==> config.mk <==
export PLATFORM = ihp-sg13g2
export DESIGN_NAME = ica_ctrl_flat
export DESIGN_NICKNAME = d
export VERILOG_FILES = /design/src/rtl/ica_ctrl_pkg.sv /design/src/rtl/ica_ctrl_if.sv /design/src/rtl/ica_conv_chk.sv /design/src/rtl/ica_ctrl.sv /design/src/flat_wrapper.sv
export SDC_FILE = /design/constraint.sdc
export NUM_CORES = 1
export LEC_CHECK = 0
export BUFFER_PORTS_ARGS = -buffer_cell sg13g2_buf_4
export CAP_MARGIN = 10
export CORE_MARGIN = 25
export CORE_UTILIZATION = 55
export CTS_BUF_LIST = sg13g2_buf_8 sg13g2_buf_16
export CTS_CLUSTER_SIZE = 8
export DETAILED_ROUTE_END_ITERATION = 16
export GPL_TIMING_DRIVEN = 1
export PLACE_DENSITY = 0.75
export SETUP_SLACK_MARGIN = 0.2
export SLEW_MARGIN = 20
export SYNTH_ARGS = -nofsm -noshare
export SYNTH_HDL_FRONTEND = slang
export SYNTH_SLANG_ARGS = --single-unit
==> constraint.sdc <==
create_clock -name clk -period 7.1 [get_ports clk]
set_input_delay 0.71 -clock clk [delete_from_list [all_inputs] [get_ports clk]]
set_output_delay 0.71 -clock clk [all_outputs]
set_load 0.005 [all_outputs]
==> src/rtl/ica_ctrl_pkg.sv <==
// Shared types and constants for the ICA training controller: 16.16 fixed point, 2x2 matrices, FSM states.
package ica_ctrl_pkg;

   localparam int FX_W = 32;
   localparam logic [FX_W-1:0] ONE = 32'h0001_0000;

   // Entry order: [0]=B11, [1]=B12, [2]=B21, [3]=B22.
   typedef logic [3:0][FX_W-1:0] mat_t;

   localparam mat_t IDENT = {ONE, {FX_W{1'b0}}, {FX_W{1'b0}}, ONE};

   typedef enum logic [2:0] {
      IDLE,
      CLEAR,
      RUN,
      DRAIN,
      CHECK,
      DONE
   } state_t;

   function automatic logic [FX_W:0] absdiff(input logic [FX_W-1:0] a, input logic [FX_W-1:0] b);
      logic signed [FX_W:0] d;
      d = $signed({a[FX_W-1], a}) - $signed({b[FX_W-1], b});
      return d[FX_W] ? $unsigned(-d) : $unsigned(d);
   endfunction

endpackage

==> src/rtl/ica_ctrl_if.sv <==
// Sample-source handshake and separation-core drive/readback bundle.
// master = source/core side, slave = controller.
interface ica_ctrl_if;
   import ica_ctrl_pkg::*;

   logic            smp_valid;
   logic            smp_ready;
   logic [FX_W-1:0] s1_in;
   logic [FX_W-1:0] s2_in;
   logic [FX_W-1:0] B11_in;
   logic [FX_W-1:0] B12_in;
   logic [FX_W-1:0] B21_in;
   logic [FX_W-1:0] B22_in;
   logic            core_rst;
   logic [FX_W-1:0] s1_out;
   logic [FX_W-1:0] s2_out;
   logic [FX_W-1:0] mu_out;

   modport master (
      output smp_valid, s1_in, s2_in, B11_in, B12_in, B21_in, B22_in,
      input  smp_ready, core_rst, s1_out, s2_out, mu_out
   );

   modport slave (
      input  smp_valid, s1_in, s2_in, B11_in, B12_in, B21_in, B22_in,
      output smp_ready, core_rst, s1_out, s2_out, mu_out
   );

endinterface

==> src/rtl/ica_conv_chk.sv <==
// Convergence metric: sum of |B - Bprev| over the four entries (34-bit), saturated to 32 bits.
// Purely combinational, no handshake.
module ica_conv_chk
   import ica_ctrl_pkg::*;
(
   input  mat_t            b_cur,
   input  mat_t            b_prev,
   output logic [FX_W-1:0] delta
);

   logic [FX_W+1:0] sum;

   always_comb begin
      sum = '0;
      for (int i = 0; i < 4; i++) begin
         sum = sum + {1'b0, absdiff(b_cur[i], b_prev[i])};
      end
      delta = (sum[FX_W+1:FX_W] != 2'b00) ? '1 : sum[FX_W-1:0];
   end

endmodule

==> src/rtl/ica_ctrl.sv <==
// Training-run sequencer for a 2x2 ICA core: resets the core, streams epochs of samples, decays mu, checks B convergence.
// s_out lags an accept by 1 cycle and mu_out by 2; smp_ready is high only in RUN, and stalls drive zeros so B holds.
module ica_ctrl
   import ica_ctrl_pkg::*;
#(
   parameter int CNT_W = 16,
   parameter int EP_W  = 8
) (
   input  logic             clk,
   input  logic             reset,
   input  logic             start,
   input  logic             abort,
   input  logic [FX_W-1:0]  mu_init,
   input  logic [FX_W-1:0]  mu_min,
   input  logic [3:0]       decay_sh,
   input  logic [CNT_W-1:0] epoch_len,
   input  logic [EP_W-1:0]  max_epochs,
   input  logic [FX_W-1:0]  conv_thr,
   output logic             busy,
   output logic             done,
   output logic             converged,
   output logic [EP_W-1:0]  epoch_cnt,
   ica_ctrl_if.slave        bus
);

   state_t                 state, state_nxt;
   logic [CNT_W-1:0]       smp_cnt, len_eff;
   logic [EP_W-1:0]        max_eff, ep_inc;
   logic                   drain_2nd, accept, accept_d, last_smp, last_ep, conv_hit;
   logic [FX_W-1:0]        s1_q, s2_q, mu_q, delta;
   logic signed [FX_W-1:0] mu_cur, mu_dec, mu_nxt;
   mat_t                   b_prev, b_cur;

   assign len_eff  = (epoch_len == '0) ? CNT_W'(1) : epoch_len;
   assign max_eff  = (max_epochs == '0) ? EP_W'(1) : max_epochs;
   assign ep_inc   = epoch_cnt + EP_W'(1);
   assign last_smp = (smp_cnt == len_eff - CNT_W'(1));
   assign last_ep  = (ep_inc == max_eff);
   assign accept   = bus.smp_valid && (state == RUN);
   assign b_cur    = {bus.B22_in, bus.B21_in, bus.B12_in, bus.B11_in};
   assign conv_hit = (delta < conv_thr);
   assign mu_dec   = mu_cur - (mu_cur >>> decay_sh);
   assign mu_nxt   = (mu_dec < $signed(mu_min)) ? $signed(mu_min) : mu_dec;

   assign bus.s1_out = s1_q;
   assign bus.s2_out = s2_q;
   assign bus.mu_out = mu_q;

   ica_conv_chk u_conv_chk (
      .b_cur  (b_cur),
      .b_prev (b_prev),
      .delta  (delta)
   );

   always_comb begin
      state_nxt     = state;
      bus.smp_ready = 1'b0;
      bus.core_rst  = 1'b0;
      busy          = 1'b1;
      done          = 1'b0;
      case (state)
         IDLE: begin
            busy = 1'b0;
            if (start && !abort) state_nxt = CLEAR;
         end
         CLEAR: begin
            bus.core_rst = 1'b1;
            state_nxt    = RUN;
         end
         RUN: begin
            bus.smp_ready = 1'b1;
            if (accept && last_smp) state_nxt = DRAIN;
         end
         DRAIN: if (drain_2nd) state_nxt = CHECK;
         CHECK: state_nxt = (conv_hit || last_ep) ? DONE : RUN;
         DONE: begin
            done      = 1'b1;
            state_nxt = IDLE;
         end
         default: state_nxt = IDLE;
      endcase
      if (abort && (state != IDLE)) state_nxt = IDLE;
   end

   always_ff @(posedge clk or negedge reset) begin
      if (!reset) state <= IDLE;
      else        state <= state_nxt;
   end

   always_ff @(posedge clk or negedge reset) begin
      if (!reset) begin
         smp_cnt   <= '0;
         drain_2nd <= 1'b0;
         accept_d  <= 1'b0;
         s1_q      <= '0;
         s2_q      <= '0;
         mu_q      <= '0;
         mu_cur    <= '0;
         b_prev    <= IDENT;
         epoch_cnt <= '0;
         converged <= 1'b0;
      end else begin
         // Core pipeline is s -> x -> update, so mu trails the sample by one more stage.
         accept_d <= accept;
         s1_q     <= accept ? bus.s1_in : '0;
         s2_q     <= accept ? bus.s2_in : '0;
         mu_q     <= accept_d ? mu_cur : '0;
         if ((state == IDLE) && start && !abort) begin
            converged <= 1'b0;
            epoch_cnt <= '0;
         end
         if (!abort) begin
            case (state)
               CLEAR: begin
                  mu_cur    <= mu_init;
                  smp_cnt   <= '0;
                  drain_2nd <= 1'b0;
                  b_prev    <= IDENT;
               end
               RUN: if (accept) smp_cnt <= last_smp ? '0 : smp_cnt + CNT_W'(1);
               DRAIN: drain_2nd <= ~drain_2nd;
               CHECK: begin
                  b_prev    <= b_cur;
                  epoch_cnt <= ep_inc;
                  mu_cur    <= mu_nxt;
                  if (conv_hit) converged <= 1'b1;
               end
               default: ;
            endcase
         end
      end
   end

endmodule
==> src/flat_wrapper.sv <==
// flat-port wrapper written by rule: the top's interface ports become plain ports
module ica_ctrl_flat import ica_ctrl_pkg::*;
#(
   parameter int CNT_W = 16,
   parameter int EP_W  = 8
)
  (clk, reset, start, abort, mu_init, mu_min, decay_sh, epoch_len, max_epochs, conv_thr, busy, done, converged, epoch_cnt, bus_smp_valid, bus_s1_in, bus_s2_in, bus_B11_in, bus_B12_in, bus_B21_in, bus_B22_in, bus_smp_ready, bus_core_rst, bus_s1_out, bus_s2_out, bus_mu_out);
  ica_ctrl_if bus_i ();
  input  logic clk;
  input  logic reset;
  input  logic start;
  input  logic abort;
  input  logic [FX_W-1:0] mu_init;
  input  logic [FX_W-1:0] mu_min;
  input  logic [3:0] decay_sh;
  input  logic [CNT_W-1:0] epoch_len;
  input  logic [EP_W-1:0] max_epochs;
  input  logic [FX_W-1:0] conv_thr;
  output logic busy;
  output logic done;
  output logic converged;
  output logic [EP_W-1:0] epoch_cnt;
  input wire logic [$bits(bus_i.smp_valid)-1:0] bus_smp_valid;
  input wire logic [$bits(bus_i.s1_in)-1:0] bus_s1_in;
  input wire logic [$bits(bus_i.s2_in)-1:0] bus_s2_in;
  input wire logic [$bits(bus_i.B11_in)-1:0] bus_B11_in;
  input wire logic [$bits(bus_i.B12_in)-1:0] bus_B12_in;
  input wire logic [$bits(bus_i.B21_in)-1:0] bus_B21_in;
  input wire logic [$bits(bus_i.B22_in)-1:0] bus_B22_in;
  output wire logic [$bits(bus_i.smp_ready)-1:0] bus_smp_ready;
  output wire logic [$bits(bus_i.core_rst)-1:0] bus_core_rst;
  output wire logic [$bits(bus_i.s1_out)-1:0] bus_s1_out;
  output wire logic [$bits(bus_i.s2_out)-1:0] bus_s2_out;
  output wire logic [$bits(bus_i.mu_out)-1:0] bus_mu_out;
  assign bus_i.smp_valid = bus_smp_valid;
  assign bus_i.s1_in = bus_s1_in;
  assign bus_i.s2_in = bus_s2_in;
  assign bus_i.B11_in = bus_B11_in;
  assign bus_i.B12_in = bus_B12_in;
  assign bus_i.B21_in = bus_B21_in;
  assign bus_i.B22_in = bus_B22_in;
  assign bus_smp_ready = bus_i.smp_ready;
  assign bus_core_rst = bus_i.core_rst;
  assign bus_s1_out = bus_i.s1_out;
  assign bus_s2_out = bus_i.s2_out;
  assign bus_mu_out = bus_i.mu_out;
  ica_ctrl #(.CNT_W(CNT_W), .EP_W(EP_W)) u_core (.clk(clk), .reset(reset), .start(start), .abort(abort), .mu_init(mu_init), .mu_min(mu_min), .decay_sh(decay_sh), .epoch_len(epoch_len), .max_epochs(max_epochs), .conv_thr(conv_thr), .busy(busy), .done(done), .converged(converged), .epoch_cnt(epoch_cnt), .bus(bus_i));
endmodule
**Word level (Yosys, flattened, before mapping)**

Cells that the tools add are included.

- Input bits: 321
- Bits in latches: 0
- Logic and storage cells: 99
- Memories: 0
- Bits in registers: 286
- ROM bits: 0
- Memory bits (writable): 0
- Output and inout port bits: 109

- Muxes and demuxes: 34
- Multipliers: 0
- Add/subtract/negate cells: 15
- Shift operators: 1
- Bitwise gates (word level): 2
- Eq/ne operators: 11
- Div/mod/pow operators: 0
- Reductions and logical operators: 20
- $lt $le $gt $ge: 2

Operator list:

| cell | count |
|---|---|
| 128-bit case mux with 2 select lines | 1 |
| 32-bit 2-to-1 mux | 5 |
| 33-bit 2-to-1 mux | 4 |
| 33-bit negation | 4 |
| 32-bit by 32-bit subtractor with 33-bit output | 4 |
| 34-bit by 33-bit adder with 34-bit output | 2 |
| 32-bit < comparator | 2 |
| 32-bit case mux with 2 select lines | 1 |
| 16-bit 2-to-1 mux | 3 |
| 33-bit by 33-bit adder with 34-bit output | 1 |
| 8-bit 2-to-1 mux | 4 |
| 16-bit case mux with 2 select lines | 1 |
| 32-bit by 4-bit >>> shifter with 32-bit output | 1 |
| 32-bit subtractor | 1 |
| 16-bit by 1-bit adder with 16-bit output, second input constant | 1 |
| 16-bit equality test | 1 |
| 16-bit logical NOT | 1 |
| 16-bit by 1-bit subtractor with 16-bit output, second input constant | 1 |
| 3-bit 2-to-1 mux | 5 |
| 3-bit case mux with 5 select lines | 1 |
| 8-bit by 1-bit adder with 8-bit output, second input constant | 1 |
| 8-bit equality test | 1 |
| 8-bit logical NOT | 1 |
| 1-bit 2-to-1 mux | 8 |
| other kinds (16) | 30 |

**Depth between registers and ports, before layout**

Gate-level depths: netlist (run 1).

- Depth after elaboration: 13
- Gate-level depth with buffers: 47
- Gate-level depth less buffers: 32

**Cells and area by module**

From an unflattened synthesis (run 1), not the netlist that was laid out.

- Cell total of the unflattened synthesis: 5187
- Area, all modules: 63741.2 um2

Modules (own cells, without submodules):

| module | area an instance (um2) | seq. area each (um2) | cells an instance | times used |
|---|---|---|---|---|
| ica_ctrl | 33301.3 | 14010.8 | 2127 | 1 |
| ica_conv_chk | 30439.9 | 0.0 | 3060 | 1 |

**Worst setup path before layout (run 1)**

No wires, ideal clock.

- Kind: input port to flip-flop
- Start point: input port bus_B22_in[0]
- End point: register u_core.state[1]
- Arrival: 5557 ps
- Path slack: 1423 ps
- Setup time: 120 ps
- Buffers on the path: 12
- Data required time: 6980 ps
- Stages: 44
- Path through: buf_8 nand2b_2 a221oi_1 or3_1 a221oi_1 or4_1 buf_4 a21o_1 buf_4 a221oi_1 buf_8 buf_16 a21o_1 nand4_1 buf_4 o21ai_1 nand4_1 and4_1 [... 8 more ...] o21ai_1 buf_2 nand3_1 buf_4 a22oi_1 nand3b_1 nand4_1 buf_4 a221oi_1 a22oi_1 buf_4 o21ai_1 a221oi_1 nand4_1 nand3_1 nor4_2 a21oi_1 nor2_2

- Word-level cells in the longest chain between the ends: 11

RTL lines:

| item | line | source |
|---|---|---|
| start, declared | flat_wrapper.sv:29 | `input wire logic [$bits(bus_i.B22_in)-1:0] bus_B22_in;` |
| 32-bit by 32-bit subtractor with 33-bit output (*) | ica_ctrl_pkg.sv:23 | `d = $signed({a[FX_W-1], a}) - $signed({b[FX_W-1], b});` |
| 33-bit negation | ica_ctrl_pkg.sv:24 | `return d[FX_W] ? $unsigned(-d) : $unsigned(d);` |
| 33-bit 2-to-1 mux (*) | ica_ctrl_pkg.sv:24 |  |
| 34-bit by 33-bit adder with 34-bit output (*) | ica_conv_chk.sv:16 | `sum = sum + {1'b0, absdiff(b_cur[i], b_prev[i])};` |
| 2-bit nonzero test | ica_conv_chk.sv:18 | `delta = (sum[FX_W+1:FX_W] != 2'b00) ? '1 : sum[FX_W-1:0];` |
| 32-bit 2-to-1 mux (*) | ica_conv_chk.sv:18 |  |
| 32-bit < comparator (*) | ica_ctrl.sv:41 | `assign conv_hit = (delta < conv_thr);` |
| 1-bit logical OR (*) | ica_ctrl.sv:75 | `CHECK: state_nxt = (conv_hit \|\| last_ep) ? DONE : RUN;` |
| 3-bit 2-to-1 mux (*) | ica_ctrl.sv:75 |  |
| 3-bit case mux with 5 select lines (*) | ica_ctrl.sv:61 | `case (state)` |
| 3-bit 2-to-1 mux (*) | ica_ctrl.sv:82 | `if (abort && (state != IDLE)) state_nxt = IDLE;` |
| end signal, assigned | ica_ctrl.sv:87 | `else state <= state_nxt;` |
| end, declared | ica_ctrl.sv:26 | `state_t state, state_nxt;` |

Mark *: on every way between the ends. The rest lies on a longest branch, timed or not.
A chain may end at the register's enable or synchronous reset.

**Worst setup path in the final report (run 1)**

- Start point: input port bus_B21_in[0]
- End point: register u_core.state[1]

- Word-level cells in the longest chain between the ends: 12

RTL lines:

| item | line | source |
|---|---|---|
| start, declared | flat_wrapper.sv:28 | `input wire logic [$bits(bus_i.B21_in)-1:0] bus_B21_in;` |
| 32-bit by 32-bit subtractor with 33-bit output (*) | ica_ctrl_pkg.sv:23 |  |
| 33-bit negation | ica_ctrl_pkg.sv:24 |  |
| 33-bit 2-to-1 mux (*) | ica_ctrl_pkg.sv:24 |  |
| 34-bit by 33-bit adder with 34-bit output (*) (2 in a row) | ica_conv_chk.sv:16 |  |
| 2-bit nonzero test | ica_conv_chk.sv:18 |  |
| 32-bit 2-to-1 mux (*) | ica_conv_chk.sv:18 |  |
| 32-bit < comparator (*) | ica_ctrl.sv:41 |  |
| 1-bit logical OR (*) | ica_ctrl.sv:75 |  |
| 3-bit 2-to-1 mux (*) | ica_ctrl.sv:75 |  |
| 3-bit case mux with 5 select lines (*) | ica_ctrl.sv:61 |  |
| 3-bit 2-to-1 mux (*) | ica_ctrl.sv:82 |  |

Marks and branches as above.

==> impl_results.md, run 1 <==
- TritonRoute pass-1 iters: 5
- Final RePlAce weighted congestion: 0.6001
- Port Buffers: 429
- Pin count of the biggest net entering global routing: 9
- Status: finished clean
- Setup violations, final: 0
- Worst path buffer plus inverter count: 6
- Netlist Area Pre-Place: 0.06398 sq mm
- CTS Hold Bufs: 0
- Hold Vio Cnt, Final: 0
- Fin Hold WS: 0.2961 ns
- CP top delay family: simple AND/OR/NAND/NOR gates
- Number of global-route vias before repair: 34,560
- Crit Path Category: input pin to flop
- Total number of vias: 36,100
- CTS tree: done
- Height of the die: 391.1 um
- HPWL after DPL: 129.0 mm
- CP max stage cell: or4_1
- Worst Hold Path Cells: 1
- Placement Cell Area: 0.06591 sq mm
- Crit path launch type: input pin
- Leading area contributor after synthesis: dfrbpq_1
- Worst-Margin Slew: 0.4878 ns
- H-Tree Depth: 3
- Crit Reg-Reg Endpoint: u_core.state[1]$_DFFE_PN0P_
- Core Footprint: 0.1145 sq mm
- Syn nets: 5,676
- Max-fanout violation count: 0
- Top cells by area, synth: dfrbpq_1 22%, xnor2_1 7.9%, o21ai_1 6.3%, buf_1 5.6%, a21oi_1 4.9%
- Routed wire length: 153.4 mm
- Antenna Nets Post-Route: 0
- Reg2reg path depth: 37
- Max incr delay on CP: 0.27 ns
- Syn Area/Cell: 11.95 sq um
- RSZ-0062 raised after global routing: yes
- Clock Tree Root: buf_16
- Die width: 391.1 um
- Sequential fraction of the synthesis area: 21.90%
- WL per Instance: 28.41 um
- Hold endpoint: u_core.bus.mu_out[3]$_DFF_PN0_
- DIE AREA: 0.1529 sq mm
- Synth top area share: 21.90%
- Synth unique cells: 38
- Synth Warn #: 1
- Critical path arrival: 6.67 ns
- Clock buffer count from CTS: 45
- Initial Utilization: 55.88%
- Synth Instances: 5,355
- Well tap count: 0
- Crit end category: flop
- Clock latency on the worst-skew pair: 0.28 ns
- P&R area growth vs syn: 6.676%
- DRT iter0 DRCs: 2,276
- Inserted Diodes: 0
- Hold_sp: u_core.mu_cur[3]$_DFFE_PN0P_
- Drc violations: 0
- Critical Path Fanout Max: 8
- Via density: 6.687
- Fin crit share: 91.63%
- Maximum capacitance violations: 0
- Max Slew Vio Count: 0
- Final core occ: 59.61%
- Global-route wire length before repair: 233.1 mm
- Setup TNS: 0 ns
- FP Rows: 89
- Initial antenna violation count: 0
- Largest buffer count on any clock path: 3
- Remaining global-route overflow: 0
- Slew Limit Headroom: 80.55%
- Max Clock Freq: 153.7 MHz
- Startpoint of the worst register-to-register path: u_core.b_prev[67]$_DFFE_PN0P_
- CTS sink count: 286
- GRT Overall Usage: 12.60%
- Crit path top cell by count: a22oi_1
- Final min period: 6.506 ns
- Clock transition at the registers of the reported paths: 0.02 ns
- Synth Flop Type: dfrbpq_1
- WP data required: 7.26 ns
- Nets: 5,717
- I/O Pins: 430
- Skew final: 0.007517 ns
- Hold Path Class: flop to flop
- R2R Setup Slk: 0.86 ns
- Final design area excluding fillers: 0.06825 sq mm
- Fraction of layout cells with a size suffix above 1: 9.798%
- Flops & latches, synth: 286
- Fillers: 6,470
==> layout by cell type, fill, tap and decap left out, drive strengths merged, types with 66 or more instances in the layout <==
master	synthesis	routed
nand3	171	171
and2	209	209
nor4	87	87
nor2	427	427
nor2b	139	139
a21oi	355	355
o21ai	441	441
nand2	405	405
nand4	66	66
xnor2	347	347
dfrbpq	286	286
mux2	76	76
and3	73	73
a22oi	214	214
nor3	160	160
xor2	113	113
nand2b	184	184
inv	378	379
a21o	129	129
buf	711	754
or2	78	78
a221oi	127	127
==> worst reg2reg max path, delay by kind of cell (launching register included) <==
| family | cells | stage delay (ns) |
|---|---|---|
| XOR/XNOR | 2 | 0.31 |
| flip-flops | 1 | 0.24 |
| AO/OA/AOI/OAI | 14 | 2.29 |
| AND/OR/NAND/NOR | 15 | 2.37 |
| buffers and inverters | 6 | 0.92 |
==> metal layers <==
metal,wire length [um],track usage [%]
Metal5,211,0
Metal4,8144,0.3980
Metal3,71940,21.31
Metal2,73080,29.44
==> layout make-up <==
type	instances	area (sq um)	area share (%)
Timing Repair Buffer	705	8270	12.12
Clock buffer	49	2223	3.257
Clock inverter	1	7.258	0.01063
Multi-Input combinational cell	3980	41680	61.07
Sequential cell	286	14010	20.53
Inverter	378	2058	3.015
==> flip-flops by register name, indices dropped and copies added, names as in the netlist <==
name	cells
u_core.converged	1
u_core.mu_cur	32
u_core.smp_cnt	16
u_core.drain_2nd	1
u_core.accept_d	1
u_core.b_prev	128
u_core.bus.s2_out	32
u_core.epoch_cnt	8
u_core.bus.s1_out	32
u_core.state	3
u_core.bus.mu_out	32
==> cell usage after synthesis (78+ instances only) <==
cell,count
xnor2_1,347
xor2_1,113
or2_1,78
nand2b_1,183
a22oi_1,214
nor3_1,154
buf_2,127
a21oi_1,345
nand2_1,403
a221oi_1,127
nand3_1,171
and2_1,209
dfrbpq_1,286
buf_1,495
nor2b_1,134
o21ai_1,441
nor4_1,79
a21o_1,129
inv_1,378
nor2_1,423
==> repair_timing <==
item | 4_1_cts | 5_1_grt
resized for setup | 0 | 1
endpoints found under the setup margin | 0 | 4
endpoints found under the hold margin | 0 | 0
setup buffers | 0 | 11
==> worst max path at each step <==
stage	start	endpoint	slack [ns]	cells after the start
finish	bus_B21_in[0]	u_core.state[1]$_DFFE_PN0P_	0.59	38
CTS	bus_B21_in[0]	u_core.state[1]$_DFFE_PN0P_	0.64	38
global route	bus_B21_in[0]	u_core.state[1]$_DFFE_PN0P_	0.20	37
detailed placement	bus_B21_in[0]	u_core.state[1]$_DFFE_PN0P_	0.31	38
global placement	bus_B11_in[6]	u_core.state[1]$_DFFE_PN0P_	0.47	38
floorplan	bus_B22_in[0]	u_core.state[1]$_DFFE_PN0P_	1.42	44
==> metrics by stage <==
step	setup WS [ns]	instances
floorplan	1.423	5355
global placement	0.4670	5338
detailed placement	0.3148	5338
CTS	0.6426	5388
global route	0.1988	5399
finish	0.5941	5399
==> logic make-up after synthesis <==
logic type,after synthesis,share of synthesized area [%]
XOR/XNOR,460,10.44
flip-flops,286,21.90
AO/OA/AOI/OAI,1266,20.45
multiplexers,109,4.121
buffers and inverters,1089,12.97
AND/OR/NAND/NOR,2145,30.12
Power of run 1 is not shown: default switching activity piles up to over one toggle a cycle in this logic, so the estimate is an artifact.
==> inputs of run 2 (changes only) <==
- CELL_PAD_IN_SITES_DETAIL_PLACEMENT: not set -> 0
- CELL_PAD_IN_SITES_GLOBAL_PLACEMENT: not set -> 1
- CORE_UTILIZATION: 55 -> 47
- PLACE_DENSITY: 0.75 -> not set
- PLACE_DENSITY_LB_ADDON: not set -> 0.1
==> run 2 against run 1 <==
Effect of this change:
- sequential cell count unchanged
- critical path depth increased by 4
- count of clock-buffer cells in the layout unchanged
- design area increased by 0.31%
- register-to-register slack got worse by 0.04 ns
- routed wire length increased by 5.1%
- utilization decreased by 8.9 points
- non-clock buffer count increased by 22
- highest routed layer unchanged
==> impl_results.md, run 2 (same netlist as run 1, synthesis figures left out) <==
- Metal4 WL: 5.594 mm (was 8.144 mm)
- Max Slew Vio Count: 0 (unchanged)
- Crit end category: flop (unchanged)
- Setup TNS: 0 ns (unchanged)
- WL per Instance: 29.74 um (was 28.41 um)
- Die width: 419.0 um (was 391.1 um)
- Nets: 5,739 (was 5,717)
- Largest buffer count on any clock path: 3 (unchanged)
- Global-route wire length before repair: 242.1 mm (was 233.1 mm)
- Hold Path Class: flop to flop (unchanged)
- Clock Tree Root: buf_16 (unchanged)
- Critical path arrival: 6.69 ns (was 6.67 ns)
- Most frequent cells in the layout: 441 x o21ai_1, 432 x buf_4, 423 x nor2_1, 402 x nand2_1, 380 x inv_1 (was 441 x o21ai_1, 432 x buf_4, 423 x nor2_1, 403 x nand2_1, 378 x inv_1)
- Well tap count: 0 (unchanged)
- Max-fanout violation count: 0 (unchanged)
- DIE AREA: 0.1755 sq mm (was 0.1529 sq mm)
- Clock buffer count from CTS: 45 (unchanged)
- Antenna Nets Post-Route: 0 (unchanged)
- Skew final: 0.01416 ns (was 0.007517 ns)
- Drc violations: 0 (unchanged)
- Max incr delay on CP: 0.32 ns (was 0.27 ns)
- Final min period: 6.525 ns (was 6.506 ns)
- Clock transition at the registers of the reported paths: 0.03 ns (was 0.02 ns)
- Critical Path Fanout Max: 8 (unchanged)
- P&R area growth vs syn: 7.008% (was 6.676%)
- Core Footprint: 0.1350 sq mm (was 0.1145 sq mm)
- Hold Vio Cnt, Final: 0 (unchanged)
- Number of global-route vias before repair: 35,280 (was 34,560)
- Most common cell after layout, fill and taps aside: o21ai_1 (unchanged)
- FP Rows: 97 (was 89)
- Final design area excluding fillers: 0.06846 sq mm (was 0.06825 sq mm)
- Crit path launch type: input pin (unchanged)
- CP max stage cell: or4_2 (was or4_1)
- Metal3 wire length: 77.47 mm (was 71.94 mm)
- Worst-Margin Slew: 0.5230 ns (was 0.4878 ns)
- Port Buffers: 429 (unchanged)
- HPWL after DPL: 136.0 mm (was 129.0 mm)
- GRT Overall Usage: 11.53% (was 12.60%)
- Max Clock Freq: 153.3 MHz (was 153.7 MHz)
- Final RePlAce weighted congestion: 0.5964 (was 0.6001)
- Crit Path Category: input pin to flop (unchanged)
- Metal2 wire length: 77.90 mm (was 73.08 mm)
- Clock latency on the worst-skew pair: 0.29 ns (was 0.28 ns)
- Crit path top cell by count: a221oi_1 (was a22oi_1)
- RSZ-0062 raised after global routing: yes (unchanged)
- H-Tree Depth: 3 (unchanged)
- Remaining global-route overflow: 0 (unchanged)
- CTS sink count: 286 (unchanged)
- Biggest register: u_core.b_prev (unchanged)
- Maximum capacitance violations: 0 (unchanged)
- TritonRoute pass-1 iters: 5 (unchanged)
- Pin count of the biggest net entering global routing: 9 (unchanged)
- Status: finished clean (unchanged)
- Height of the die: 419.0 um (was 391.1 um)
- Slew Limit Headroom: 79.14% (was 80.55%)
- Inserted Diodes: 0 (unchanged)
- Via density: 6.590 (was 6.687)
- Initial antenna violation count: 0 (unchanged)
- WP data required: 7.27 ns (was 7.26 ns)
- Initial Utilization: 47.40% (was 55.88%)
- Routed wire length: 161.3 mm (was 153.4 mm)
- Fraction of layout cells with a size suffix above 1: 9.904% (was 9.798%)
- Placement Cell Area: 0.06595 sq mm (was 0.06591 sq mm)
- Number of flip-flops under the largest register name: 128 (unchanged)
- Fin crit share: 91.90% (was 91.63%)
- CTS tree: done (unchanged)
- Total number of vias: 35,730 (was 36,100)
- DRT iter0 DRCs: 2,218 (was 2,276)
- Setup violations, final: 0 (unchanged)
- I/O Pins: 430 (unchanged)
[run 2: changes by cell type in the layout (fill, tap and decap cells not counted), moves of 2 or more]
cell,change
a21oi_1,-2
buf_2,+3
a21oi_2,+2
inv_1,+2
buf_1,+18
[run 2: layout make-up]
type	instances	area, sq um
clock buffer	49	2223
clock inverter	2	10.89
fill	8294	66530
inverter	378	2058
multi-input combinational	3980	41710
sequential	286	14010
timing repair buffer	727	8451
[run 2: worst max-delay path, delay by kind of cell]
kind / cells / cell delay (ns)
simple gates: 15 / 2.29
buf+inv: 10 / 1.34
compound gates: 17 / 2.34
[run 2: timing repair]
action / 4_1_cts / 5_1_grt
endpoints found under the setup margin: 0 / 23
hold buffers: 0 / 0
resized for setup: 0 / 8
setup buffers: 0 / 26
[run 2: final timing paths]
| check | start | to | slack, ns | cells past startpoint |
|---|---|---|---|---|
| max reg2reg | u_core.b_prev[64]$_DFFE_PN0P_ | u_core.state[1]$_DFFE_PN0P_ | 0.82 | 40 |
| min reg2reg | u_core.mu_cur[11]$_DFFE_PN0P_ | u_core.bus.mu_out[11]$_DFF_PN0_ | 0.30 | 1 |
| max | bus_B22_in[0] | u_core.state[1]$_DFFE_PN0P_ | 0.57 | 42 |
| max in group asynchronous | reset | u_core.b_prev[69]$_DFFE_PN0P_ | 4.90 | 7 |
| min in group asynchronous | reset | u_core.bus.s2_out[27]$_DFF_PN0_ | 0.63 | 1 |
| min | u_core.mu_cur[11]$_DFFE_PN0P_ | u_core.bus.mu_out[11]$_DFF_PN0_ | 0.30 | 1 |
[run 2: routing by layer]
layer   track usage (%)  vias up  part of all wire, %
Metal1                -    18350                    -
Metal3            20.13      790                   48
Metal4           0.1298       17                  3.5
Metal5          0.04220        -                 0.19
Metal2            26.34    16580                   48
[run 2: metrics by stage]
step	hold WS (ns)	cells	utilization [%]	setup slack, ns
final	0.2983	5422	50.72	0.5749
after global routing	0.3133	5422	50.72	0.1509
after CTS	0.2998	5396	50.51	0.2306
after detailed placement	0.2838	5345	48.86	-0.1349
after global placement	0.2914	5345	48.86	-0.02460
after floorplan	0.2934	5355	-	1.423
Power of run 2 is left out for the same reason.
==> inputs of run 3 (changes only) <==
- CORE_UTILIZATION: 47 -> 51
- clock period: 7.1 -> 7.55 ns (I/O delays scaled with it)
==> run 3 against run 2 <==
Effect of this change:
- count of clock-buffer cells in the layout is the same
- cell count shrank 0.46%
- via count shrank 1.1%
- die area shrank 6.9%
- hold slack lost 0.0065 ns
- sequential share of layout area grew 0.066 points
- sequential cell count is the same
- critical path depth shrank 7
- worst setup slack gained 0.14 ns
==> impl_results.md, run 3 (same netlist as run 1, synthesis figures left out) <==
- Status: finished clean (unchanged)
- TritonRoute pass-1 iters: 6 (was 5)
- Crit Path Category: input pin to flop (unchanged)
- Initial Utilization: 51.52% (was 47.40%)
- Global-route wire length before repair: 237.3 mm (was 242.1 mm)
- Worst Hold Path Cells: 1 (unchanged)
- Non-Filler Instances: 5,397 (was 5,422)
- Core Footprint: 0.1242 sq mm (was 0.1350 sq mm)
- P&R area growth vs syn: 6.662% (was 7.008%)
- CTS Hold Bufs: 0 (unchanged)
- Final RePlAce weighted congestion: 0.5811 (was 0.5964)
- DIE AREA: 0.1634 sq mm (was 0.1755 sq mm)
- Fraction of layout cells with a size suffix above 1: 9.765% (was 9.904%)
- Most frequent cells in the layout: 441 x o21ai_1, 430 x buf_4, 423 x nor2_1, 403 x nand2_1, 378 x inv_1 (was 441 x o21ai_1, 432 x buf_4, 423 x nor2_1, 402 x nand2_1, 380 x inv_1)
- Final min period: 6.831 ns
- Critical Path Fanout Max: 8 (unchanged)
- RSZ-0062 raised after global routing: no (was yes)
- CTS tree: done (unchanged)
- Crit path launch type: input pin (unchanged)
- Port Buffers: 429 (unchanged)
- Max-fanout violation count: 0 (unchanged)
- CP max stage cell: a221oi_1 (was or4_2)
- Most common cell after layout, fill and taps aside: o21ai_1 (unchanged)
- FP Rows: 93 (was 97)
- Well tap count: 0 (unchanged)
- CP top delay family: simple AND/OR/NAND/NOR gates (was compound AO/OA/AOI/OAI gates)
- Drc violations: 0 (unchanged)
- Hold Vio Cnt, Final: 0 (unchanged)
- Die width: 404.2 um (was 419.0 um)
- Crit Reg-Reg Endpoint: u_core.state[2]$_DFFE_PN0P_ (was u_core.state[1]$_DFFE_PN0P_)
- Placement Cell Area: 0.06582 sq mm (was 0.06595 sq mm)
- H-Tree Depth: 3 (unchanged)
- Reg2reg path depth: 34 (was 40)
- Remaining global-route overflow: 0 (unchanged)
- Placed Instances: 5,327 (was 5,345)
- Number of flip-flops under the largest register name: 128 (unchanged)
- Final core occ: 54.95% (was 50.72%)
- Pin count of the biggest net entering global routing: 9 (unchanged)
- Hold Path Class: flop to flop (unchanged)
- DRT iter0 DRCs: 2,250 (was 2,218)
- Slew Limit Headroom: 78.29% (was 79.14%)
- WL per Instance: 29.16 um (was 29.74 um)
- Setup violations, final: 0 (unchanged)
- GRT Overall Usage: 12.06% (was 11.53%)
- Clock transition at the registers of the reported paths: 0.03 ns (about the same)
- Total number of vias: 35,340 (was 35,730)
- HPWL after DPL: 132.5 mm (was 136.0 mm)
- Max incr delay on CP: 0.46 ns (was 0.32 ns)
- R2R Setup Slk: 1.00 ns (was 0.82 ns)
- Max Clock Freq: 146.4 MHz
- Startpoint of the worst register-to-register path: u_core.b_prev[67]$_DFFE_PN0P_ (was u_core.b_prev[64]$_DFFE_PN0P_)
- Skew final: 0.01062 ns (was 0.01416 ns)
- Max Slew Vio Count: 0 (unchanged)
- Antenna Nets Post-Route: 0 (unchanged)
- Via density: 6.548 (was 6.590)
- Critical path arrival: 7.00 ns (was 6.69 ns)
- Number of global-route vias before repair: 34,830 (was 35,280)
- CTS sink count: 286 (unchanged)
- WP data required: 7.72 ns (was 7.27 ns)
- I/O Pins: 430 (unchanged)
- Inserted Diodes: 0 (unchanged)
- Clock Tree Root: buf_16 (unchanged)
- Clock latency on the worst-skew pair: 0.29 ns (about the same)
- Worst path buffer plus inverter count: 3 (was 10)
- Initial antenna violation count: 0 (unchanged)
- Clock buffer count from CTS: 45 (unchanged)
- Fillers: 7,398 (was 8,294)
- Routed wire length: 157.4 mm (was 161.3 mm)
- Crit path top cell by count: a221oi_1 (unchanged)
- Crit end category: flop (unchanged)
- Nets: 5,715 (was 5,739)
- Final design area excluding fillers: 0.06824 sq mm (was 0.06846 sq mm)
- Fin crit share: 90.47%
- Maximum capacitance violations: 0 (unchanged)
- Worst-Margin Slew: 0.5444 ns (was 0.5230 ns)
- Hold endpoint: u_core.bus.mu_out[13]$_DFF_PN0_ (was u_core.bus.mu_out[11]$_DFF_PN0_)
- Biggest register: u_core.b_prev (unchanged)
- Height of the die: 404.2 um (was 419.0 um)
- Largest buffer count on any clock path: 3 (unchanged)
- Hold_sp: u_core.mu_cur[13]$_DFFE_PN0P_ (was u_core.mu_cur[11]$_DFFE_PN0P_)
==> run 3: cell types whose count changed in the layout (fill, tap and decap cells not counted), moves of 2 or more <==
cell	delta
a21oi_1	+2
a21oi_2	-2
buf_1	-17
buf_2	-5
buf_4	-2
inv_1	-2
==> run 3: routing by layer <==
metal | up-vias | track usage [%] | wire, um
Metal2 | 16250 | 27.60 | 75970
Metal4 | 6 | 0.2556 | 5802
Metal1 | 18270 | - | -
Metal5 | - | 0 | 29
Metal3 | 812 | 20.97 | 75560
==> run 3: area by class of cell <==
class,count,area [sq um],share of cell area [%]
clock buffers,49,2223,3.257
repair buffers,703,8254,12.09
flip-flops and latches,286,14010,20.53
clock inverters,1,7.258,0.01064
multi-input cells,3980,41690,61.09
inverters,378,2058,3.015
==> run 3: worst max-delay path by stage <==
stage,start,end,slack [ns],depth (start not counted)
after floorplan,bus_B22_in[0],u_core.state[1]$_DFFE_PN0P_,1.83,44
after global placement,bus_B12_in[4],u_core.state[1]$_DFFE_PN0P_,-0.12,34
after detailed placement,bus_B12_in[4],u_core.state[1]$_DFFE_PN0P_,-0.22,34
after CTS,bus_B12_in[9],u_core.state[1]$_DFFE_PN0P_,0.41,35
after global routing,bus_B22_in[0],u_core.state[2]$_DFFE_PN0P_,0.20,35
final,bus_B21_in[0],u_core.state[2]$_DFFE_PN0P_,0.72,35
==> run 3: what timing repair did <==
item,in CTS,in global routing
endpoints found under the setup margin,3,4
pin swaps,1,9
setup buffers,2,18
cloned,0,0
resized for setup,0,2
endpoints found under the hold margin,0,0
==> run 3: metrics by stage <==
step,hold slack [ns],setup WS (ns),TNS [ns]
floorplan,0.2934,1.828,0
global placement,0.2814,-0.1194,-0.2188
detailed placement,0.2757,-0.2174,-0.5820
CTS,0.2867,0.4084,0
global route,0.3057,0.2015,0
finish,0.2918,0.7194,0
Power of run 3 is left out for the same reason.
